The PDK used here is IHP SG13G2 with a modified .lib file: the timing, capacitance and power values were changed, while the .lef, .gds and wire RC files are unchanged. All results below are for the modified .lib, and differ from what the original PDK gives.

--- config.mk ---
export PLATFORM = ihp-sg13g2
export DESIGN_NAME = fp_norm_round
export DESIGN_NICKNAME = d
export VERILOG_FILES = /design/src/rtl/fp_norm_round.sv
export SDC_FILE = /design/constraint.sdc
export NUM_CORES = 1
export LEC_CHECK = 0
export ABC_AREA = 1
export BUFFER_PORTS_ARGS = -buffer_cell sg13g2_buf_2
export CORE_ASPECT_RATIO = 1.4
export CORE_MARGIN = 25
export CORE_UTILIZATION = 36
export CTS_CLUSTER_SIZE = 4
export DETAILED_ROUTE_END_ITERATION = 8
export LIB_FILES = /design/modified/sg13g2_stdcell_typ_1p20V_25C.lib
export MAX_ROUTING_LAYER = Metal4
export PLACE_DENSITY = 0.59
export SYNTH_ARGS = -nofsm -noshare
export SYNTH_HDL_FRONTEND = slang
export SYNTH_SLANG_ARGS = --single-unit
--- constraint.sdc ---
create_clock -name clk -period 2.25 [get_ports clk]
set_input_delay 0.1125 -clock clk [delete_from_list [all_inputs] [get_ports clk]]
set_output_delay 0.1125 -clock clk [all_outputs]
set_load 0.03 [all_outputs]
--- src/rtl/fp_norm_round.sv ---
// Two-stage normalize-and-round for the binary32 adder: stage 1 applies the LZA shift
// and one-bit correction, stage 2 rounds to nearest-even and packs with exception flags.
module fp_norm_round #(
  parameter int unsigned WIDTH = 32,
  parameter int unsigned EXP_W = 8
) (
  input  logic             clk,
  input  logic             rst,
  input  logic             s_valid,
  output logic             s_ready,
  input  logic [WIDTH-1:0] s_sum,
  input  logic [4:0]       s_shift,
  input  logic             s_shift_right,
  input  logic [EXP_W-1:0] s_exp,
  input  logic             s_sign,
  output logic             m_valid,
  input  logic             m_ready,
  output logic [31:0]      m_result,
  output logic             m_ovf,
  output logic             m_uf,
  output logic             m_zero
);

  localparam int unsigned EW = 10;  // signed exponent, two's complement
  localparam int unsigned TW = 25;  // normalized significand t[24:0]
  localparam int unsigned MW = 24;
  localparam int unsigned FW = 23;

  typedef struct packed {
    logic          sign;
    logic          zero;
    logic          sticky;
    logic [EW-1:0] e;
    logic [TW-1:0] t;
  } s1_t;

  logic             v1_q, v2_q;
  logic             adv1, adv2;
  s1_t              s1_d, s1_q;
  logic [WIDTH-1:0] sh_t, lost_mask;
  logic             sh_sticky;
  logic [EW-1:0]    sh_e;

  logic [MW-1:0]    mant;
  logic             guard, rnd_up, frac_co, mant_co;
  logic [FW-1:0]    frac;
  logic [EW-1:0]    e2;
  logic             e_ovf, e_uf;
  logic [31:0]      m_result_d, m_result_q;
  logic             m_ovf_d, m_ovf_q, m_uf_d, m_uf_q, m_zero_d, m_zero_q;

  assign adv2     = !v2_q || m_ready;
  assign adv1     = !v1_q || adv2;
  assign s_ready  = adv1;
  assign m_valid  = v2_q;
  assign m_result = m_result_q;
  assign m_ovf    = m_ovf_q;
  assign m_uf     = m_uf_q;
  assign m_zero   = m_zero_q;

  // Stage 1: shift, then fix the anticipator's possible off-by-one
  always_comb begin
    lost_mask = ~({WIDTH{1'b1}} << s_shift);
    sh_t      = s_sum << s_shift;
    sh_sticky = 1'b0;
    sh_e      = EW'(s_exp) - EW'(s_shift);
    if (s_shift_right) begin
      sh_t      = s_sum >> s_shift;
      sh_sticky = |(s_sum & lost_mask);
      sh_e      = EW'(s_exp) + EW'(s_shift);
    end

    s1_d.sign   = s_sign;
    s1_d.zero   = (s_sum == '0);
    s1_d.sticky = sh_sticky;
    s1_d.e      = sh_e;
    s1_d.t      = sh_t[TW-1:0];
    if (|sh_t[WIDTH-1:TW]) begin
      s1_d.t      = sh_t[TW:1];
      s1_d.sticky = sh_sticky | sh_t[0];
      s1_d.e      = sh_e + EW'(1);
    end else if (!sh_t[TW-1] && sh_t[TW-2]) begin
      s1_d.t = {sh_t[TW-2:0], 1'b0};
      s1_d.e = sh_e - EW'(1);
    end
  end

  always_ff @(posedge clk or posedge rst) begin
    if (rst) begin
      v1_q <= 1'b0;
      s1_q <= '0;
    end else if (adv1) begin
      v1_q <= s_valid;
      if (s_valid) s1_q <= s1_d;
    end
  end

  // Stage 2: round to nearest-even; a carry out of the fraction renormalizes to 1.0
  always_comb begin
    mant              = s1_q.t[TW-1:1];
    guard             = s1_q.t[0];
    rnd_up            = guard & (s1_q.sticky | mant[0]);
    {frac_co, frac}   = {1'b0, mant[FW-1:0]} + MW'(rnd_up);
    mant_co           = frac_co & mant[MW-1];
    e2                = s1_q.e + EW'(mant_co);
    e_ovf             = !e2[EW-1] && (e2[EW-2:0] >= 9'd255);
    e_uf              = e2[EW-1] || (e2 == '0);

    m_result_d = {s1_q.sign, e2[7:0], frac};
    m_ovf_d    = 1'b0;
    m_uf_d     = 1'b0;
    m_zero_d   = 1'b0;
    if (s1_q.zero) begin
      m_result_d = {s1_q.sign, 31'b0};
      m_zero_d   = 1'b1;
    end else if (e_ovf) begin
      m_result_d = {s1_q.sign, 8'hFF, 23'b0};
      m_ovf_d    = 1'b1;
    end else if (e_uf) begin
      m_result_d = {s1_q.sign, 31'b0};
      m_uf_d     = 1'b1;
    end
  end

  always_ff @(posedge clk or posedge rst) begin
    if (rst) begin
      v2_q       <= 1'b0;
      m_result_q <= '0;
      m_ovf_q    <= 1'b0;
      m_uf_q     <= 1'b0;
      m_zero_q   <= 1'b0;
    end else if (adv2) begin
      v2_q <= v1_q;
      if (v1_q) begin
        m_result_q <= m_result_d;
        m_ovf_q    <= m_ovf_d;
        m_uf_q     <= m_uf_d;
        m_zero_q   <= m_zero_d;
      end
    end
  end

endmodule

--- ihp-sg13g2_excerpts/config.mk ---
# Some lines of ihp-sg13g2/config.mk
# A value set with ?= is a default, which the design's own settings replace.
export DONT_USE_CELLS += \
sg13g2_lgcp_1 \
sg13g2_sighold \
sg13g2_slgcp_1 \
sg13g2_dfrbp_2
export CORE_MARGIN ?= 17.5
export PLACE_DENSITY ?= 0.65
export MIN_ROUTING_LAYER    ?= Metal2
export MAX_ROUTING_LAYER    ?= Metal5
--- ihp-sg13g2_excerpts/tech.lef ---
# Some lines of ihp-sg13g2/lef/sg13g2_tech.lef
LAYER Metal1
  TYPE ROUTING ;
  DIRECTION HORIZONTAL ;
  PITCH 0.42 ;
  WIDTH 0.16 ;
END Metal1
LAYER Metal2
  TYPE ROUTING ;
  DIRECTION VERTICAL ;
  PITCH 0.48 ;
  WIDTH 0.20 ;
END Metal2
LAYER Metal3
  TYPE ROUTING ;
  DIRECTION HORIZONTAL ;
  PITCH 0.42 ;
  WIDTH 0.20 ;
END Metal3
LAYER Metal4
  TYPE ROUTING ;
  DIRECTION VERTICAL ;
  PITCH 0.48 ;
  WIDTH 0.20 ;
END Metal4
LAYER Metal5
  TYPE ROUTING ;
  DIRECTION HORIZONTAL ;
  PITCH 0.42 ;
  WIDTH 0.20 ;
END Metal5
# Some lines of ihp-sg13g2/lef/sg13g2_stdcell.lef
SITE CoreSite
  CLASS CORE ;
  SIZE 0.48 BY 3.78 ;
END CoreSite
--- ihp-sg13g2_excerpts/setRC.tcl ---
# Some lines of ihp-sg13g2/setRC.tcl
# Resistance in kohm and capacitance in pF, per um of wire. Final timing uses extracted values instead.
set_layer_rc -layer Metal2 -resistance 2.53519E-03 -capacitance 1.69121E-04
set_layer_rc -layer Metal3 -resistance 1.54329E-03 -capacitance 1.82832E-04
set_layer_rc -layer Metal4 -resistance 6.31424E-04 -capacitance 1.66454E-04
set_layer_rc -layer Metal5 -resistance 6.84051E-04 -capacitance 8.57431E-05
set_wire_rc -signal -resistance 2.07259E-03 -capacitance 1.73072E-04
set_wire_rc -clock -resistance 2.48603E-03 -capacitance 1.44812E-04
--- ihp-sg13g2_excerpts/modified/cells.lib ---
/* modified .lib: these are not the original PDK's values */
/* Excerpt of the modified library that the flow read. It holds, for a selection of cell families,
   the type with the most instances after synthesis of run 1. It also covers part of the worst setup
   path after layout of run 1. Delay tables are given for some arcs of that path, cut to the rows
   and columns near its slews and loads. Further tables are examples, with their first few index
   points only. Other cells, attributes and tables are omitted. */
/* /design/modified/sg13g2_stdcell_typ_1p20V_25C.lib (modified) */
library (sg13g2_stdcell_typ_1p20V_25C) {
  delay_model : table_lookup;
  capacitive_load_unit (1,pf);
  leakage_power_unit : "1pW";
  time_unit : "1ns";
  voltage_unit : "1V";
  input_threshold_pct_fall : 50;
  input_threshold_pct_rise : 50;
  nom_voltage : 1.2;
  output_threshold_pct_fall : 50;
  output_threshold_pct_rise : 50;
  slew_lower_threshold_pct_fall : 20;
  slew_lower_threshold_pct_rise : 20;
  slew_upper_threshold_pct_fall : 80;
  slew_upper_threshold_pct_rise : 80;
  power_lut_template (POWER_7x7ds1) {
    variable_1 : input_transition_time;
    variable_2 : total_output_net_capacitance;
  }
  lu_table_template (TIMING_DELAY_7x7ds1) {
    variable_1 : input_net_transition;
    variable_2 : total_output_net_capacitance;
  }
  power_lut_template (passive_POWER_7x1ds1) {
    variable_1 : input_transition_time;
  }
  cell (sg13g2_a21oi_1) {
    area : 9.072;
    cell_leakage_power : 74.41;
    pin (Y) {
      direction : "output";
      function : "!((A1*A2)+B1)";
      max_capacitance : 0.3;
      internal_power () {
        related_pin : "B1";
        rise_power (POWER_7x7ds1) {
          index_1 ("0.0186, 0.0966");
          index_2 ("0.001, 0.0234");
          values ( \
            "0.00273393, 0.0032794", \
            "0.00266146, 0.00297601" \
          );
        }
      }
    }
    pin (A1) {
      direction : "input";
      capacitance : 0.00229058;
      rise_capacitance : 0.0022693;
      fall_capacitance : 0.00231186;
    }
    pin (A2) {
      direction : "input";
      capacitance : 0.00231761;
      rise_capacitance : 0.00235282;
      fall_capacitance : 0.0022824;
    }
    pin (B1) {
      direction : "input";
      capacitance : 0.0021875;
      rise_capacitance : 0.00224109;
      fall_capacitance : 0.00213392;
    }
  }
  cell (sg13g2_a21oi_2) {
    area : 14.5152;
    pin (Y) {
      direction : "output";
      function : "!((A1*A2)+B1)";
      max_capacitance : 0.6;
      timing () {
        related_pin : "A1";
        timing_sense : negative_unate;
        timing_type : combinational;
        cell_fall (TIMING_DELAY_7x7ds1) {
          index_1 ("0.0186, 0.0966");
          index_2 ("0.001, 0.0468");
          values ( \
            "0.0285147, 0.105567", \
            "0.0503419, 0.138771" \
          );
        }
      }
    }
    pin (A1) {
      direction : "input";
      capacitance : 0.00441791;
      rise_capacitance : 0.00437616;
      fall_capacitance : 0.00445965;
    }
    pin (A2) {
      direction : "input";
      capacitance : 0.00462101;
      rise_capacitance : 0.00469023;
      fall_capacitance : 0.00455179;
    }
    pin (B1) {
      direction : "input";
      capacitance : 0.00428648;
      rise_capacitance : 0.00439405;
      fall_capacitance : 0.00417891;
    }
  }
  cell (sg13g2_and2_1) {
    area : 9.072;
    cell_leakage_power : 107.336;
    pin (X) {
      direction : "output";
      function : "(A*B)";
      max_capacitance : 0.3;
    }
    pin (A) {
      direction : "input";
      capacitance : 0.00256799;
      rise_capacitance : 0.00256981;
      fall_capacitance : 0.00256615;
    }
    pin (B) {
      direction : "input";
      capacitance : 0.00256148;
      rise_capacitance : 0.00261539;
      fall_capacitance : 0.00250757;
    }
  }
  cell (sg13g2_and3_2) {
    area : 12.7008;
    pin (X) {
      direction : "output";
      function : "(A*B*C)";
      max_capacitance : 0.6;
      timing () {
        related_pin : "A";
        timing_sense : positive_unate;
        timing_type : combinational;
        cell_rise (TIMING_DELAY_7x7ds1) {
          index_1 ("0.0186, 0.0966");
          index_2 ("0.001, 0.0468, 0.078");
          values ( \
            "0.0918884, 0.164524, 0.202058", \
            "0.120283, 0.193465, 0.230727" \
          );
        }
      }
    }
    pin (A) {
      direction : "input";
      capacitance : 0.00258;
      rise_capacitance : 0.00257624;
      fall_capacitance : 0.00258377;
    }
    pin (B) {
      direction : "input";
      capacitance : 0.0025492;
      rise_capacitance : 0.00259654;
      fall_capacitance : 0.00250186;
    }
    pin (C) {
      direction : "input";
      capacitance : 0.00255312;
      rise_capacitance : 0.00261182;
      fall_capacitance : 0.00249442;
    }
  }
  cell (sg13g2_buf_1) {
    area : 7.2576;
    cell_leakage_power : 60.6744;
    pin (X) {
      direction : "output";
      function : "A";
      max_capacitance : 0.3;
    }
    pin (A) {
      direction : "input";
      capacitance : 0.00181071;
      rise_capacitance : 0.00183418;
      fall_capacitance : 0.00178724;
    }
  }
  cell (sg13g2_buf_2) {
    area : 9.072;
    pin (X) {
      direction : "output";
      function : "A";
      max_capacitance : 0.6;
      timing () {
        related_pin : "A";
        timing_sense : positive_unate;
        timing_type : combinational;
        cell_fall (TIMING_DELAY_7x7ds1) {
          index_1 ("0.0186, 0.0966, 0.174");
          index_2 ("0.001, 0.0468");
          values ( \
            "0.0470067, 0.0943774", \
            "0.0749431, 0.123315", \
            "0.0933101, 0.143148" \
          );
        }
      }
    }
    pin (A) {
      direction : "input";
      capacitance : 0.00209541;
      rise_capacitance : 0.0021304;
      fall_capacitance : 0.00206042;
    }
  }
  cell (sg13g2_dfrbpq_1) {
    area : 48.9888;
    cell_leakage_power : 219.522;
    pin (Q) {
      direction : "output";
      function : "IQ";
      max_capacitance : 0.3;
    }
    pin (CLK) {
      direction : "input";
      capacitance : 0.00252041;
      rise_capacitance : 0.00270211;
      fall_capacitance : 0.00230842;
      internal_power () {
        rise_power (passive_POWER_7x1ds1) {
          index_1 ("0.0186, 0.0966, 0.174");
          values ( \
            "0.0149132, 0.0143917, 0.0144273" \
          );
        }
      }
    }
    pin (D) {
      direction : "input";
      capacitance : 0.00129185;
      rise_capacitance : 0.00128267;
      fall_capacitance : 0.00130105;
    }
    pin (RESET_B) {
      direction : "input";
      capacitance : 0.00462886;
      rise_capacitance : 0.0046379;
      fall_capacitance : 0.00462133;
    }
    ff (IQ,IQN) {
      clear : "RESET_B'";
      clocked_on : "CLK";
      next_state : "D";
    }
  }
  cell (sg13g2_dfrbpq_2) {
    area : 50.8032;
    pin (Q) {
      direction : "output";
      function : "IQ";
      max_capacitance : 0.6;
      timing () {
        related_pin : "CLK";
        timing_sense : non_unate;
        timing_type : rising_edge;
        cell_rise (TIMING_DELAY_7x7ds1) {
          index_1 ("0.0186, 0.0966");
          index_2 ("0.001, 0.0468");
          values ( \
            "0.20265, 0.289486", \
            "0.248084, 0.33491" \
          );
        }
      }
    }
    pin (CLK) {
      direction : "input";
      capacitance : 0.00252894;
      rise_capacitance : 0.00271095;
      fall_capacitance : 0.0023166;
    }
    pin (D) {
      direction : "input";
      capacitance : 0.00129518;
      rise_capacitance : 0.00128613;
      fall_capacitance : 0.00130425;
    }
    pin (RESET_B) {
      direction : "input";
      capacitance : 0.00466896;
      rise_capacitance : 0.00467838;
      fall_capacitance : 0.0046611;
    }
    ff (IQ,IQN) {
      clear : "RESET_B'";
      clocked_on : "CLK";
      next_state : "D";
    }
  }
  cell (sg13g2_inv_1) {
    area : 5.4432;
    cell_leakage_power : 23.3112;
    pin (Y) {
      direction : "output";
      function : "!(A)";
      max_capacitance : 0.3;
    }
    pin (A) {
      direction : "input";
      capacitance : 0.00235131;
      rise_capacitance : 0.00239374;
      fall_capacitance : 0.00230888;
    }
  }
  cell (sg13g2_inv_2) {
    area : 7.2576;
    pin (Y) {
      direction : "output";
      function : "!(A)";
      max_capacitance : 0.6;
      timing () {
        related_pin : "A";
        timing_sense : negative_unate;
        timing_type : combinational;
        cell_fall (TIMING_DELAY_7x7ds1) {
          index_1 ("0.0186, 0.0966");
          index_2 ("0.001, 0.0468");
          values ( \
            "0.012631, 0.0523168", \
            "0.0249792, 0.0855918" \
          );
        }
      }
    }
    pin (A) {
      direction : "input";
      capacitance : 0.0046534;
      rise_capacitance : 0.00473665;
      fall_capacitance : 0.00457015;
    }
  }
  cell (sg13g2_mux2_1) {
    area : 18.144;
    cell_leakage_power : 137.95;
    pin (X) {
      direction : "output";
      function : "(!S*A0)+(S*A1)";
      max_capacitance : 0.3;
      timing () {
        related_pin : "A0";
        timing_sense : positive_unate;
        timing_type : combinational;
        cell_rise (TIMING_DELAY_7x7ds1) {
          index_1 ("0.0186, 0.0966, 0.174");
          index_2 ("0.001, 0.0234, 0.039");
          values ( \
            "0.0692086, 0.131073, 0.169959", \
            "0.100319, 0.162475, 0.201445", \
            "0.121489, 0.184428, 0.223523" \
          );
        }
      }
    }
    pin (A0) {
      direction : "input";
      capacitance : 0.0020298;
      rise_capacitance : 0.0020608;
      fall_capacitance : 0.0019988;
    }
    pin (A1) {
      direction : "input";
      capacitance : 0.00210577;
      rise_capacitance : 0.00213664;
      fall_capacitance : 0.00207489;
    }
    pin (S) {
      direction : "input";
      capacitance : 0.00368673;
      rise_capacitance : 0.00372051;
      fall_capacitance : 0.00365294;
    }
  }
  cell (sg13g2_nand2_1) {
    area : 7.2576;
    cell_leakage_power : 63.3716;
    pin (Y) {
      direction : "output";
      function : "!(A*B)";
      max_capacitance : 0.3;
    }
    pin (A) {
      direction : "input";
      capacitance : 0.00236646;
      rise_capacitance : 0.00240066;
      fall_capacitance : 0.00233226;
    }
    pin (B) {
      direction : "input";
      capacitance : 0.00244206;
      rise_capacitance : 0.00253874;
      fall_capacitance : 0.00234536;
    }
  }
  cell (sg13g2_nand3_1) {
    area : 9.072;
    pin (Y) {
      direction : "output";
      function : "!(A*B*C)";
      max_capacitance : 0.3;
      timing () {
        related_pin : "A";
        timing_sense : negative_unate;
        timing_type : combinational;
        cell_rise (TIMING_DELAY_7x7ds1) {
          index_1 ("0.0186, 0.0966, 0.174");
          index_2 ("0.001, 0.0234");
          values ( \
            "0.0304861, 0.106371", \
            "0.0586601, 0.157518", \
            "0.0726406, 0.198162" \
          );
        }
      }
    }
    pin (A) {
      direction : "input";
      capacitance : 0.00236141;
      rise_capacitance : 0.00239091;
      fall_capacitance : 0.00233192;
    }
    pin (B) {
      direction : "input";
      capacitance : 0.00246778;
      rise_capacitance : 0.00255423;
      fall_capacitance : 0.00238134;
    }
    pin (C) {
      direction : "input";
      capacitance : 0.00244292;
      rise_capacitance : 0.00254221;
      fall_capacitance : 0.00234363;
    }
  }
  cell (sg13g2_nor2_1) {
    area : 7.2576;
    cell_leakage_power : 37.3156;
    pin (Y) {
      direction : "output";
      function : "!(A+B)";
      max_capacitance : 0.3;
      internal_power () {
        related_pin : "B";
        rise_power (POWER_7x7ds1) {
          index_1 ("0.0186, 0.0966, 0.174");
          index_2 ("0.001, 0.0234, 0.039");
          values ( \
            "0.00163174, 0.00193694, 0.00193878", \
            "0.00157081, 0.00175191, 0.00177786", \
            "0.00168337, 0.00173576, 0.00174966" \
          );
        }
      }
    }
    pin (A) {
      direction : "input";
      capacitance : 0.00316231;
      rise_capacitance : 0.00313267;
      fall_capacitance : 0.00319195;
    }
    pin (B) {
      direction : "input";
      capacitance : 0.00303582;
      rise_capacitance : 0.00311248;
      fall_capacitance : 0.00295915;
    }
  }
  cell (sg13g2_nor2_2) {
    area : 10.8864;
    pin (Y) {
      direction : "output";
      function : "!(A+B)";
      max_capacitance : 0.3;
      timing () {
        related_pin : "B";
        timing_sense : negative_unate;
        timing_type : combinational;
        cell_rise (TIMING_DELAY_7x7ds1) {
          index_1 ("0.0186, 0.0966, 0.174");
          index_2 ("0.001, 0.0234, 0.039");
          values ( \
            "0.0338564, 0.108256, 0.158023", \
            "0.0562275, 0.145234, 0.196118", \
            "0.0677391, 0.176158, 0.231543" \
          );
        }
      }
    }
    pin (A) {
      direction : "input";
      capacitance : 0.00603545;
      rise_capacitance : 0.0059879;
      fall_capacitance : 0.006083;
    }
    pin (B) {
      direction : "input";
      capacitance : 0.00582849;
      rise_capacitance : 0.00598116;
      fall_capacitance : 0.00567581;
    }
  }
  cell (sg13g2_o21ai_1) {
    area : 9.072;
    cell_leakage_power : 91.1808;
    pin (Y) {
      direction : "output";
      function : "!((A1+A2)*B1)";
      max_capacitance : 0.3;
      timing () {
        related_pin : "A1";
        timing_sense : negative_unate;
        timing_type : combinational;
        cell_rise (TIMING_DELAY_7x7ds1) {
          index_1 ("0.0186, 0.0966");
          index_2 ("0.001, 0.0234, 0.039");
          values ( \
            "0.0688467, 0.230336, 0.340914", \
            "0.0982087, 0.263713, 0.374582" \
          );
        }
      }
    }
    pin (A1) {
      direction : "input";
      capacitance : 0.00276467;
      rise_capacitance : 0.00284063;
      fall_capacitance : 0.00268871;
    }
    pin (A2) {
      direction : "input";
      capacitance : 0.00273929;
      rise_capacitance : 0.00289258;
      fall_capacitance : 0.002586;
    }
    pin (B1) {
      direction : "input";
      capacitance : 0.0026319;
      rise_capacitance : 0.00270569;
      fall_capacitance : 0.0025581;
    }
  }
  cell (sg13g2_or3_1) {
    area : 12.7008;
    cell_leakage_power : 53.6461;
    pin (X) {
      direction : "output";
      function : "(A+B+C)";
      max_capacitance : 0.3;
      timing () {
        related_pin : "A";
        timing_sense : positive_unate;
        timing_type : combinational;
        cell_rise (TIMING_DELAY_7x7ds1) {
          index_1 ("0.0186, 0.0966, 0.174");
          index_2 ("0.001, 0.0234");
          values ( \
            "0.065202, 0.133519", \
            "0.106496, 0.175212", \
            "0.134571, 0.20439" \
          );
        }
      }
    }
    pin (A) {
      direction : "input";
      capacitance : 0.00197161;
      rise_capacitance : 0.00197966;
      fall_capacitance : 0.00196358;
    }
    pin (B) {
      direction : "input";
      capacitance : 0.001921;
      rise_capacitance : 0.00194893;
      fall_capacitance : 0.00189307;
    }
    pin (C) {
      direction : "input";
      capacitance : 0.00182634;
      rise_capacitance : 0.00189954;
      fall_capacitance : 0.00175315;
    }
  }
  cell (sg13g2_xnor2_1) {
    area : 14.5152;
    cell_leakage_power : 74.0115;
    pin (Y) {
      direction : "output";
      function : "!(A^B)";
      max_capacitance : 0.3;
      timing () {
        related_pin : "A";
        timing_sense : non_unate;
        timing_type : combinational;
        cell_rise (TIMING_DELAY_7x7ds1) {
          index_1 ("0.0186, 0.0966, 0.174");
          index_2 ("0.001, 0.0234, 0.039");
          values ( \
            "0.0658193, 0.225562, 0.33438", \
            "0.0991447, 0.264485, 0.373744", \
            "0.119847, 0.298104, 0.408306" \
          );
        }
      }
    }
    pin (A) {
      direction : "input";
      capacitance : 0.00556557;
      rise_capacitance : 0.00559843;
      fall_capacitance : 0.00553271;
    }
    pin (B) {
      direction : "input";
      capacitance : 0.00503743;
      rise_capacitance : 0.00505851;
      fall_capacitance : 0.00501634;
    }
  }
}
The following results are with the modified .lib, not the original.
* Word level (Yosys, flattened, before mapping) *
Index checks and enable logic that the tools add are counted.

storage, ports and cells
  flip-flop bits (word level) = 75
  latch bits = 0
  bits in writable memories = 0
  memory bits (read-only) = 0
  input bits = 51
  output and inout bits = 37
  word-level logic and storage cells = 57
  memories = 0

operators by class
  $add $sub $neg = 6
  $mul = 0
  divide/modulo/power cells = 0
  order comparisons = 1
  eq/ne operators = 0
  shift operators = 3
  mux-type cells = 15
  bitwise operators = 6
  reductions and logical operators = 15

operators with widths
  cell                   count
  $mux 31                3
  $mux 35                2
  $and 32x32->32         1
  $logic_not 32->1       1
  $mux 32                1
  $not 32->32            1
  $reduce_or 32->1       1
  $shl 32x5->32          1
  $shl 32x5->32 const A  1
  $shr 32x5->32          1
  $add 23x1->24          1
  $add 10x1->10          1
  $add 10x1->10 const B  1
  $logic_not 10->1       1
  $mux 10                1
  $sub 10x1->10 const B  1
  $add 8x5->9            1
  $ge 9x8->1 const B     1
  $sub 8x5->9            1
  $mux 1                 8
  $reduce_or 7->1        1
  $logic_not 1->1        4
  $reduce_and 2->1       2
  $logic_or 1x1->1       3
  3 further kinds        6

* Longest topological paths before layout *
Gate-level depths: netlist of run 1.

  word-level depth = 10
  mapped depth = 27
  mapped depth without buffers = 25

* Least setup slack after synthesis of run 1 *
Ideal clock, no wire load.

  path type = reg2reg
  start point = register s1_q (netlist bit guard)
  end point = register m_result_q[1] (netlist: m_result[1])
  data arrival time = 2219 ps
  slack = -113 ps
  stages on the path, launching flop included = 19
  period minus slack after synthesis = 2363 ps
  cells stage by stage = dfrbpq_1 -> nand2_2 -> nor3_2 -> nand4_1 -> nor3_2 -> nand4_1 -> nor3_2 -> nand4_1 -> buf_4 -> nor3_2 -> nand4_1 -> nor3_2 -> a21oi_1 -> inv_2 -> nand2_2 -> a21oi_2 -> buf_8 -> nand3_1 -> nand2_2

on the way
  word-level cells in the longest chain between the ends = 9

ends and longest elaborated chain
  what                                                   RTL line  RTL
  start: declaration                                     39        s1_t s1_d, s1_q;
  start signal: assignment                               91        s1_q <= '0;
  start signal: assignment                               94        if (s_valid) s1_q <= s1_d;
  $and 1x1->1 *                                          102       rnd_up = guard & (s1_q.sticky | mant[0]);
  $add 23x1->24 *                                        103       {frac_co, frac} = {1'b0, mant[FW-1:0]} + MW'(rnd_up);
  branches (longest 5 deep; another with $add 10x1->10)  --
  $mux 31 *                                              116       end else if (e_ovf) begin
  $mux 31 *                                              113       if (s1_q.zero) begin
  end signal: assignment                                 135       m_result_q <= m_result_d;
  end: declaration                                       49        logic [31:0] m_result_d, m_result_q;

Every way passes the cells marked *.
A chain may end at the register's enable or synchronous reset.

* Final worst setup path of run 1 *
  start point = register s1_q (netlist bit mant[0])
  end point = register m_result_q[13] (netlist: m_result[13])

on the way
  word-level cells in the longest chain between the ends = 10

ends and longest elaborated chain
  what                                                   RTL line
  $or 1x1->1                                             102
  $and 1x1->1                                            102
  $add 23x1->24 *                                        103
  branches (longest 5 deep; another with $add 10x1->10)  --
  $mux 31 *                                              116
  $mux 31 *                                              113

Marks and branches as above.

* The excerpt's cells in the synthesized netlist of run 1 *
instances and area
  cell              count  total area (sq um)
  a21oi_1           270    2449.4
  inv_1             270    1469.7
  nor2_1            267    1937.8
  nand2_1           103    747.5
  dfrbpq_1          75     3674.2
  buf_1             71     515.3
  nand3_1           32     290.3
  o21ai_1           29     263.1
  and2_1            20     181.4
  xnor2_1           14     203.2
  mux2_1            9      163.3
  buf_2             5      45.4
  a21oi_2           4      58.1
  inv_2             3      21.8
  nor2_2            2      21.8
  and3_2            1      12.7
  or3_1             1      12.7
  other types (19)  253    2865.7
  total             1429   14933.2

* Slew, load and delay along the final worst setup path of run 1 *
With extracted wires. A load is pins plus wire; the timer also models wire resistance, so a delay can differ from the table's value at that load.

launch
  path type = reg2reg
  launch clock arrival = 0.1908 ns

arcs
  cell            pins      edges         input wire delay (ns)  input slew (ns)  fanout  load (pF)  cell delay (ns)  output arrival (ns)
  dfrbpq_2        CLK -> Q  rise -> rise  0.0000                 0.0169           3       0.0119     0.2223           0.4131
  and3_2          A -> X    rise -> rise  0.0001                 0.0460           2       0.0054     0.1088           0.5220
  nand4_1         A -> Y    rise -> fall  0.0000                 0.0314           1       0.0031     0.0930           0.6149
  buf_2           A -> X    fall -> fall  0.0000                 0.0921           2       0.0097     0.0825           0.6974
  nor3_2          A -> Y    fall -> rise  0.0001                 0.0229           2       0.0119     0.1308           0.8283
  nand4_1         A -> Y    rise -> fall  0.0002                 0.1180           1       0.0028     0.1230           0.9516
  buf_2           A -> X    fall -> fall  0.0000                 0.0998           2       0.0095     0.0847           1.0363
  nor3_2          A -> Y    fall -> rise  0.0001                 0.0229           2       0.0086     0.1144           1.1508
  buf_1           A -> X    rise -> rise  0.0000                 0.0970           1       0.0045     0.0720           1.2228
  nand4_1         A -> Y    rise -> fall  0.0000                 0.0237           1       0.0041     0.0999           1.3228
  buf_2           A -> X    fall -> fall  0.0000                 0.1078           2       0.0096     0.0867           1.4095
  nor3_2          C -> Y    fall -> rise  0.0001                 0.0232           1       0.0035     0.0642           1.4737
  [2 not listed]  --        --            --                     --               --      --         --               --
  nand4_1         A -> Y    rise -> fall  0.0002                 0.0162           1       0.0090     0.1432           1.7488
  buf_2           A -> X    fall -> fall  0.0002                 0.1665           1       0.0071     0.0981           1.8471
  nor3_2          A -> Y    fall -> rise  0.0001                 0.0229           3       0.0079     0.1111           1.9583
  nand3_1         A -> Y    rise -> fall  0.0001                 0.1061           2       0.0095     0.1529           2.1112
  buf_1           A -> X    fall -> fall  0.0001                 0.1300           1       0.0059     0.0821           2.1934
  a21oi_2         A1 -> Y   fall -> rise  0.0001                 0.0240           1       0.0064     0.0478           2.2413
  inv_2           A -> Y    rise -> fall  0.0001                 0.0465           1       0.0063     0.0225           2.2639
  nor2_2          B -> Y    fall -> rise  0.0001                 0.0147           2       0.0113     0.0667           2.3306
  a21oi_2         A1 -> Y   rise -> fall  0.0002                 0.0703           5       0.0435     0.1205           2.4513
  buf_8           A -> X    fall -> fall  0.0016                 0.1144           8       0.0264     0.0885           2.5415
  nand3_1         A -> Y    fall -> rise  0.0004                 0.0218           1       0.0081     0.0558           2.5977
  nand2_2         A -> Y    rise -> fall  0.0001                 0.0683           1       0.0027     0.0539           2.6517

at the end point
  data arrival time = 2.6517 ns
  data required time = 2.2996 ns
  slack = -0.3521 ns

The following results are with the modified .lib, not the original.
==> results.cfg, run 1 <==
[worst_setup_path]
critPathArrivalTime_ps = 2650
crit_type = reg2reg
startpoint_type = flop
critPathRequiredTime_ps = 2300
worstSetupEndpointType = flop
path_max_fanout = 8

[cells_and_area]
fin_nets = 1807
final_area_um2 = 18300
drive_gt1_share_pct = 14.2
most-common-layout-cells = 268 x inv_1, 259 x nor2_1, 253 x a21oi_1, 253 x buf_1, 127 x buf_2
area_growth_pct = 22.4
antenna_cells = 0
fillers = 2702
final_common_cell = inv_1
finish.utilization_pct = 44.8

[power]
irDropWorstVdd_v = 0.0144
p_leak_nw = 637
power_w = 0.00597
powerDensity_nw_per_um2 = 327

[floorplanning]
start_util_pct = 36.6
num_rows = 63
core_area_um2 = 40800
die_h_um = 291
nWellTaps = 0
die_w_um = 222
dieArea_um2 = 64600
io_pins = 88

[timing]
maxSlewHeadroom_pct = 82.9
finalClockSkew_ps = 5.07
max_freq_mhz = 384
slew_viol_final = 0
finalSetupViolCount = 33
fin_crit_ps = 2600
rsz0062_at_grt = true
finalHoldViolCount = 0
setup_ws_ps = -352
fin_crit_sh_pct = 116
drv_fanout = 0
holdWs_ps = 77.5
tightest_slew_ps = 428
setup_tns_ps = -10950

[placement]
place.port_buffers = 87
placed_area_um2 = 16700
gp_congestion = 0.685
dp_hpwl_um = 34200

[hold_path]
hold_path.class = in2reg

[routing]
wl_metal2_um = 20600
drt-pass1-iter-count = 5
top_layer_used = Metal4
drt_iter0_drc = 937
wl_metal3_um = 16100
drc_errors = 0
vias_per_cell = 5.99
wl_metal4_um = 4420
antenna_left = 0
routed_wl_um = 41100
num_vias = 10541
routedWlPerCell_um = 23.4

[global_route]
grt_remaining_overflow = 0
grt_pass1_wl_um = 62500
grt_max_degree = 9
antenna_found_initial = 0
grt_pass1_vias = 10023
gr-usage-all-layers_pct = 11.4

[clocking]
clock_latency_ps = 200
cts-root-buf = buf_8
cts_tree = done
htree_levels = 4
path_clk_slew_ps = 20
cts.sinks = 75
ctsLongestPathBuffers = 3
numCtsBuffers = 25

[synthesis]
synth_comb_area_leader = simple AND/OR/NAND/NOR gates
synth_xor_area_share_pct = 2.04
ys_seq_elements = 75
synth_mux_area_share_pct = 1.09
synth-compound-area-share_pct = 25.6
netlist.area_leader.share_pct = 24.6
synth_cell_types = 36
syn_area_um2 = 14900
yosysWarnings = 1
yosysSeqAreaShare_pct = 24.6
syn_area_per_cell_um2 = 10.5
synth_cells = 1429
syn-num-nets = 1480
yosys.area_share.simple_pct = 31.4
yosys-top-cells-area = dfrbpq_1 25%, a21oi_1 16%, nor2_1 13%
yosys.area.top_type = dfrbpq_1

[outcome]
outcome = finished with violations
failed_checks = setup timing

[job]
maxCapViolations = 0
==> repair_timing <==
action	CTS	global route
endpoints found under the setup margin	33	35
hold buffers	0	0
endpoints found under the hold margin	0	0
setup buffers	51	16
resized for setup	14	51
pin swaps	7	11
==> final timing paths <==
| path | startpoint | end | slack (ps) | cells after the start |
|---|---|---|---|---|
| hold reg to reg | m_zero$_DFFE_PP0P_ | m_zero$_DFFE_PP0P_ | 300 | 2 |
| hold / removal | s_valid | v1_q$_DFFE_PP0P_ | 80 | 3 |
| setup / recovery | mant[0]$_DFFE_PP0P_ | m_result[13]$_DFFE_PP0P_ | -350 | 25 |
| max in group asynchronous | rst | m_result[14]$_DFFE_PP0P_ | 1510 | 6 |
| min in group asynchronous | rst | guard$_DFFE_PP0P_ | 210 | 2 |
| setup reg to reg | mant[0]$_DFFE_PP0P_ | m_result[13]$_DFFE_PP0P_ | -350 | 25 |
==> Yosys cell counts, drive strengths merged <==
master  number
a221oi      11
nor4        12
a21o         5
a22oi       77
and2        20
mux2         9
nor2b       33
a21oi      274
nand3b       2
nor3        29
nand4       16
dfrbpq      75
buf         86
nand3       32
nor2       269
or2          1
o21ai       29
or3          1
nand2      127
inv        274
xor2         7
and4         1
and3         5
xnor2       14
nand2b      20
==> layer usage <==
layer	vias up	track usage, %
Metal5	-	-
Metal1	5343	-
Metal2	4695	21.5
Metal3	503	11.6
Metal4	0	0.931
==> metrics by stage <==
step / setup slack, ps / std cells
CTS: -135 / 1749
global route: -563 / 1759
floorplan: -113 / 1429
finish: -352 / 1759
detailed placement: -194 / 1668
global placement: -119 / 1668
==> worst max-delay path: stages, from the launching register on <==
cell	delay [ps]
dfrbpq_2	220
and3_2	110
nand4_1	90
buf_2	80
nor3_2	130
nand4_1	120
buf_2	80
nor3_2	110
buf_1	70
nand4_1	100
buf_2	90
nor3_2	60
buf_2	80
buf_8	50
nand4_1	140
buf_2	100
nor3_2	110
nand3_1	150
buf_1	80
a21oi_2	50
inv_2	20
nor2_2	70
a21oi_2	120
buf_8	90
nand3_1	60
nand2_2	50
==> where the power goes <==
group          switching [W]  internal [W]
sequential          0.000104       0.00289
combinational       0.000901      0.000575
clock               0.000392       0.00111
total                0.00140       0.00457
==> cell type report <==
class	instances	area, µm²	share of cell area, %
clock buffer	25	764	4.18
clock inverter	5	27.2	0.149
inverter	274	1520	8.31
multi-input combinational	994	9160	50.1
sequential	75	3680	20.1
timing repair buffer	386	3130	17.1
==> state kept, by name, indices dropped and copies added, names as in the netlist <==
name      count
m_uf          1
m_ovf         1
mant         24
guard         1
m_zero        1
s1_q         13
m_result     32
v1_q          1
m_valid       1
==> kinds of logic after synthesis <==
kind of cell,Yosys count
compound gates,396
flops,75
xor+xnor,21
buf+inv,360
simple gates,568
mux,9
No activity file was read; power rests on OpenSTA's default activity.
==> run 2: changes to the inputs <==
CORE_UTILIZATION = 56   (was 36)
PLACE_DENSITY = 0.84   (was 0.59)
The following results are with the modified .lib, not the original.
==> run 2 against run 1 <==
  * The flow finishes with violations (fanout limit, setup timing)
  * Sequential power barely moved
  * Clock power barely moved
  * Count of clock-buffer cells in the layout fell by 8
  * Worst hold slack improved by 22 ps
  * Register-to-register slack got worse by 290 ps
  * Critical path depth rose by 1
  * Sequential share of layout area rose by 0.14 points
  * Largest cell class unchanged
  * Worst setup slack got worse by 290 ps
  * Die area fell by 29%
==> results.cfg, run 2 (synthesized netlist as in run 1, its figures left out) <==
[clocking]
numCtsBuffers = 17
cts.sinks = 75
cts_hold_buf = 0
cts-root-buf = buf_8
clock_latency_ps = 200
ctsLongestPathBuffers = 2
htree_levels = 4
path_clk_slew_ps = 20
cts_tree = done

[hold_path]
holdCritStartpoint = m_ready
hold_end = m_valid$_DFFE_PP0P_
min_path_cells = 4
hold_path.class = in2reg

[floorplanning]
num_rows = 50
start_util_pct = 57.6
die_h_um = 243
nWellTaps = 0
io_pins = 88
die_w_um = 188
core_area_um2 = 25900
dieArea_um2 = 45700

[placement]
place.port_buffers = 87
place_inst = 1653
place_ws_ps = -211
dp_hpwl_um = 31800
gp_congestion = 0.952

[cells_and_area]
drive_gt1_share_pct = 14.5
multiInputGateArea_um2 = 9210
largest_reg_flops = 32
antenna_cells = 0
final_cells = 1728
fillers = 1315
seq_area_um2 = 3680
fin_nets = 1776
final_common_cell = inv_1
area_growth_pct = 21.6
most-common-layout-cells = 267 x inv_1, 261 x nor2_1, 247 x a21oi_1, 230 x buf_1, 126 x buf_2

[global_route]
grt_max_degree = 17
gr-usage-metal2_pct = 33.0
antenna_found_initial = 0
grt_remaining_overflow = 0
grt_pass1_wl_um = 63800
gr-usage-all-layers_pct = 16.5
grt_use_metal3_pct = 15.0
top_usage_layer = Metal2
grt_pass1_vias = 9888
grt_use_metal4_pct = 1.99

[timing]
maxSlewHeadroom_pct = 82.2
setup_ws_ps = -646
fin_crit_ps = 2900
finalHoldViolCount = 0
drv_fanout = 1
fin_crit_sh_pct = 129
tightest_slew_ps = 446
finalClockSkew_ps = 6.08
finalSetupViolCount = 33
slew_viol_final = 0
rsz0062_at_grt = true
max_freq_mhz = 345

[power]
power_frac_comb_pct = 25.5
p_seq_share_pct = 50.1
powerDensity_nw_per_um2 = 332
p_int_w = 0.00457
irDropWorstVdd_v = 0.0102
p_leak_nw = 280
p_switching_w = 0.00146
power_w = 0.00603
pwr-share-clk_pct = 24.5
swShare_pct = 24.2

[routing]
vias_per_cell = 6.52
num_vias = 11274
routed_wl_um = 42700
drc_errors = 0
routedWlPerCell_um = 24.7
drt-pass1-iter-count = 5
drt_iter0_drc = 1097
antenna_left = 0

[worst_setup_path]
critPathRequiredTime_ps = 2300
critPathArrivalTime_ps = 2950
timing.rr.end = m_result[8]$_DFFE_PP0P_
path_max_fanout = 8
r2r-start = guard$_DFFE_PP0P_
startpoint_type = flop
crit_type = reg2reg
worstSetupEndpointType = flop
rrSetupSlack_ps = -650
reg2reg_depth = 26

[job]
maxCapViolations = 0

[outcome]
outcome = finished with violations
failed_checks = fanout limit, setup timing
[run 2: power by group through the flow]
stage | Combinational (W) | Clock (W) | Sequential, W
after floorplan | 0.000832 | 0 | 0.00309
after global placement | 0.00134 | 0 | 0.00300
after detailed placement | 0.00137 | 0 | 0.00301
after CTS | 0.00142 | 0.00148 | 0.00301
after global routing | 0.00168 | 0.00154 | 0.00304
final | 0.00154 | 0.00147 | 0.00302
[run 2: layout make-up]
cell class	instances	share of cell area (%)
Multi-Input combinational cell	994	50.7
Inverter	274	8.37
Clock inverter	5	0.150
Sequential cell	75	20.3
Timing Repair Buffer	363	16.4
Clock buffer	17	4.13
[run 2: how the worst max path moves through the flow]
stage / from / to / slack (ps) / depth (start not counted)
2_1_floorplan: guard$_DFFE_PP0P_ / m_result[1]$_DFFE_PP0P_ / -110 / 18
3_3_place_gp: guard$_DFFE_PP0P_ / m_result[29]$_DFFE_PP0P_ / -30 / 24
3_5_place_dp: guard$_DFFE_PP0P_ / m_result[29]$_DFFE_PP0P_ / -210 / 24
4_1_cts: mant[1]$_DFFE_PP0P_ / m_result[29]$_DFFE_PP0P_ / -240 / 26
5_1_grt: mant[0]$_DFFE_PP0P_ / m_result[1]$_DFFE_PP0P_ / -780 / 26
6_report: guard$_DFFE_PP0P_ / m_result[8]$_DFFE_PP0P_ / -650 / 26
[run 2: worst max-delay path: stages, from the launching register on]
cell	delay, ps
dfrbpq_2	220
and3_2	130
nand4_1	110
buf_2	90
nor3_2	120
nand4_1	240
buf_2	110
nor3_2	80
buf_1	70
nand4_1	100
buf_2	90
nor3_2	70
buf_2	80
buf_1	50
nand3_1	130
nor2b_2	100
nand3_1	130
buf_2	90
nor3_2	150
buf_1	90
nand2_2	70
a21oi_2	80
nand2_2	80
inv_4	50
buf_2	70
nand3_1	120
nand2_2	50
[run 2: stage by stage]
stage / utilization, % / cell area (µm²) / hold slack [ps] / TNS [ps]
floorplan: - / 14900 / 216 / -2950
global placement: 64.1 / 16600 / 275 / -237
detailed placement: 64.1 / 16600 / 274 / -4980
CTS: 68.7 / 17800 / 53.6 / -7420
global route: 70.0 / 18200 / 98.6 / -24000
finish: 70.0 / 18200 / 99.1 / -19820
[run 2: what timing repair did]
item / 4_1_cts / 5_1_grt
gates resized for setup: 26 / 52
setup buffers: 41 / 19
pin swaps: 10 / 34
endpoints found under the setup margin: 33 / 35
[run 2: routing by layer]
metal | wire length (µm) | vias up
Metal1 | - | 5282
Metal5 | 0 | -
Metal2 | 20200 | 5060
Metal4 | 6920 | 0
Metal3 | 15500 | 932
==> run 3: changes to the inputs <==
ABC_AREA = unset   (was 1)
CORE_UTILIZATION = 57   (was 56)
PLACE_DENSITY = 0.85   (was 0.84)
The following results are with the modified .lib, not the original.
==> run 3 against run 2 <==
  * Wire length down 17%
  * Maximum frequency increased by 36%
  * The run ends with fanout limit unresolved
  * Register-to-register slack better by 770 ps
  * Sequential share of layout area rose by 0.66 points
  * Sequential power grew 3%
  * Count of clock-buffer cells in the layout unchanged
  * Largest power group unchanged
  * Core utilization is 6.6 points lower
  * Synthesized cell count decreased by 20%
  * Highest routed layer unchanged
  * Largest cell class unchanged
  * Via count shrank 20%
==> results.cfg, run 3 <==
[timing]
max_freq_mhz = 471
setup_tns_ps = 0
fin_crit_ps = 2120
finalSetupViolCount = 0
finalClockSkew_ps = 4.74
drv_fanout = 1
finalHoldViolCount = 0
tightest_slew_ps = 401
slew_viol_final = 0
fin_crit_sh_pct = 94.4
maxSlewHeadroom_pct = 84.0
holdWs_ps = 86.0

[clocking]
cts.sinks = 75
cts_hold_buf = 0
cts-root-buf = buf_8
htree_levels = 4
path_clk_slew_ps = 20
cts_tree = done
clock_latency_ps = 190
ctsLongestPathBuffers = 2
numCtsBuffers = 17

[worst_setup_path]
worst_path_max_delay_cell = dfrbpq_1
timing.rr.end = m_result[15]$_DFFE_PP0P_
critPathRequiredTime_ps = 2280
worstSetupEndpointType = flop
crit_chain = and4_2 -> and4_2 -> and4_1 -> nand4_1 -> buf_2 -> nor4_2 -> buf_2 -> or3_1 -> o21ai_1 -> nand2b_1 -> or2_2 -> buf_1 -> o21ai_1
path_max_fanout = 6
r2r-start = mant[2]$_DFFE_PP0P_
crit_type = reg2reg
startpoint_type = flop
slowest_delay_ps = 240
rrSetupSlack_ps = 130
reg2reg_depth = 13
critPathArrivalTime_ps = 2150

[routing]
drt-pass1-iter-count = 5
antenna_left = 0
routed_wl_um = 35400
drc_errors = 0
vias_per_cell = 7.03
drt_iter0_drc = 856
num_vias = 9037
routedWlPerCell_um = 27.5

[synthesis]
syn_area_um2 = 16100
yosysWarnings = 1
synth_cell_types = 37
yosys.area.top_type = dfrbpq_1
synth_most_common_cell = nand2_1
yosysSeqAreaShare_pct = 22.9
synth_cells = 1145
netlist.area_leader.share_pct = 22.9
syn_area_per_cell_um2 = 14.0
yosys-top-cells-area = dfrbpq_1 23%, mux2_1 13%, mux4_1 11%
syn-num-nets = 1196
ys_seq_elements = 75
synthFlopType = dfrbpq_1
synth_common_cells = 120 x nand2_1, 119 x mux2_1, 115 x o21ai_1, 109 x buf_1, 93 x nor2_1

[power]
irDropWorstVdd_v = 0.00912
p_leak_nw = 340
powerDensity_nw_per_um2 = 341

[hold_path]
hold_path.class = in2reg
min_path_cells = 2
holdCritStartpoint = s_valid
hold_end = v1_q$_DFFE_PP0P_

[placement]
dp_hpwl_um = 29000
gp_congestion = 0.770
place.port_buffers = 87

[cells_and_area]
most-common-layout-cells = 158 x buf_1, 120 x nand2_1, 119 x mux2_1, 115 x o21ai_1, 101 x buf_2
area_growth_pct = 9.44
antenna_cells = 0
largest_reg_flops = 32
fin_nets = 1334
final_common_cell = buf_1
fillers = 1418
drive_gt1_share_pct = 10.0

[floorplanning]
num_rows = 52
nWellTaps = 0
core_area_um2 = 27700
io_pins = 88
die_h_um = 249
start_util_pct = 57.9
die_w_um = 192
dieArea_um2 = 47700

[outcome]
failed_checks = fanout limit
outcome = finished with violations

[global_route]
grt_pass1_wl_um = 55200
grt_remaining_overflow = 0
grt_max_degree = 17
antenna_found_initial = 0
grt_pass1_vias = 8397
gr-usage-all-layers_pct = 13.5

[job]
maxCapViolations = 0
## run 3: cell types whose count changed after synthesis, sizes merged, moves of 17 or more
cell   change
a21oi    -198
a22oi     -47
buf       +54
inv      -247
mux2     +110
mux4      +47
nor2     -176
o21ai     +86
or2       +18
xor2      +17
## run 3: how the worst max path moves through the flow
stage | startpoint | to | slack (ps)
detailed placement | guard$_DFFE_PP0P_ | m_result[2]$_DFFE_PP0P_ | 20
finish | mant[2]$_DFFE_PP0P_ | m_result[15]$_DFFE_PP0P_ | 130
floorplan | mant[0]$_DFFE_PP0P_ | m_result[19]$_DFFE_PP0P_ | 200
global route | mant[2]$_DFFE_PP0P_ | m_result[26]$_DFFE_PP0P_ | -20
global placement | guard$_DFFE_PP0P_ | m_result[0]$_DFFE_PP0P_ | 80
CTS | guard$_DFFE_PP0P_ | m_result[2]$_DFFE_PP0P_ | 80
## run 3: report_power, final
group | internal, W | switching, W
Combinational | 0.000603 | 0.000824
Clock | 0.00109 | 0.000363
Sequential | 0.00298 | 0.000138
Total | 0.00467 | 0.00132
## run 3: repair_timing
item / 4_1_cts / 5_1_grt
pin swaps: 1 / 1
gates resized for setup: 0 / 7
setup endpoints to repair: 25 / 25
gates cloned: 0 / 0
setup buffers: 3 / 1
## run 3: metrics by stage
stage	area, µm²	power, W	std cells	utilization [%]	worst slack (ps)
after global routing	17600	0.00622	1286	63.4	-16.5
after global placement	16800	0.00448	1260	60.4	80.1
final	17600	0.00600	1286	63.4	125
after floorplan	16100	0.00416	1145	-	196
after detailed placement	16800	0.00452	1260	60.4	22.7
after CTS	17600	0.00600	1285	63.3	78.7
## run 3: worst max-delay path, delay by kind of cell (launching register included)
family                 cells  cell delay (ps)
AOI/OAI and AO/OA          2              170
buffers and inverters      3              290
DFF                        1              240
and+or+nand+nor            8             1260
## run 3: kinds of logic after synthesis
kind of cell / after synthesis / synth area share, %
compound gates: 255 / 15.7
xor+xnor: 52 / 4.70
simple gates: 430 / 22.9
flops: 75 / 22.9
mux: 166 / 24.6
buf+inv: 167 / 9.20
## run 3: final cells by class
class	instances	area (µm²)	share of cell area (%)
clock inverter	5	27.2	0.155
timing repair buffer	259	2060	11.7
sequential	75	3680	20.9
inverter	27	147	0.836
clock buffer	17	749	4.26
multi-input combinational	903	10900	62.1
## run 3: layer usage
layer	vias up	GRT usage (%)	wire, µm
Metal1	4434	-	-
Metal2	4088	26.7	18200
Metal3	515	12.5	13400
Metal4	0	1.60	3760
Metal5	-	-	0
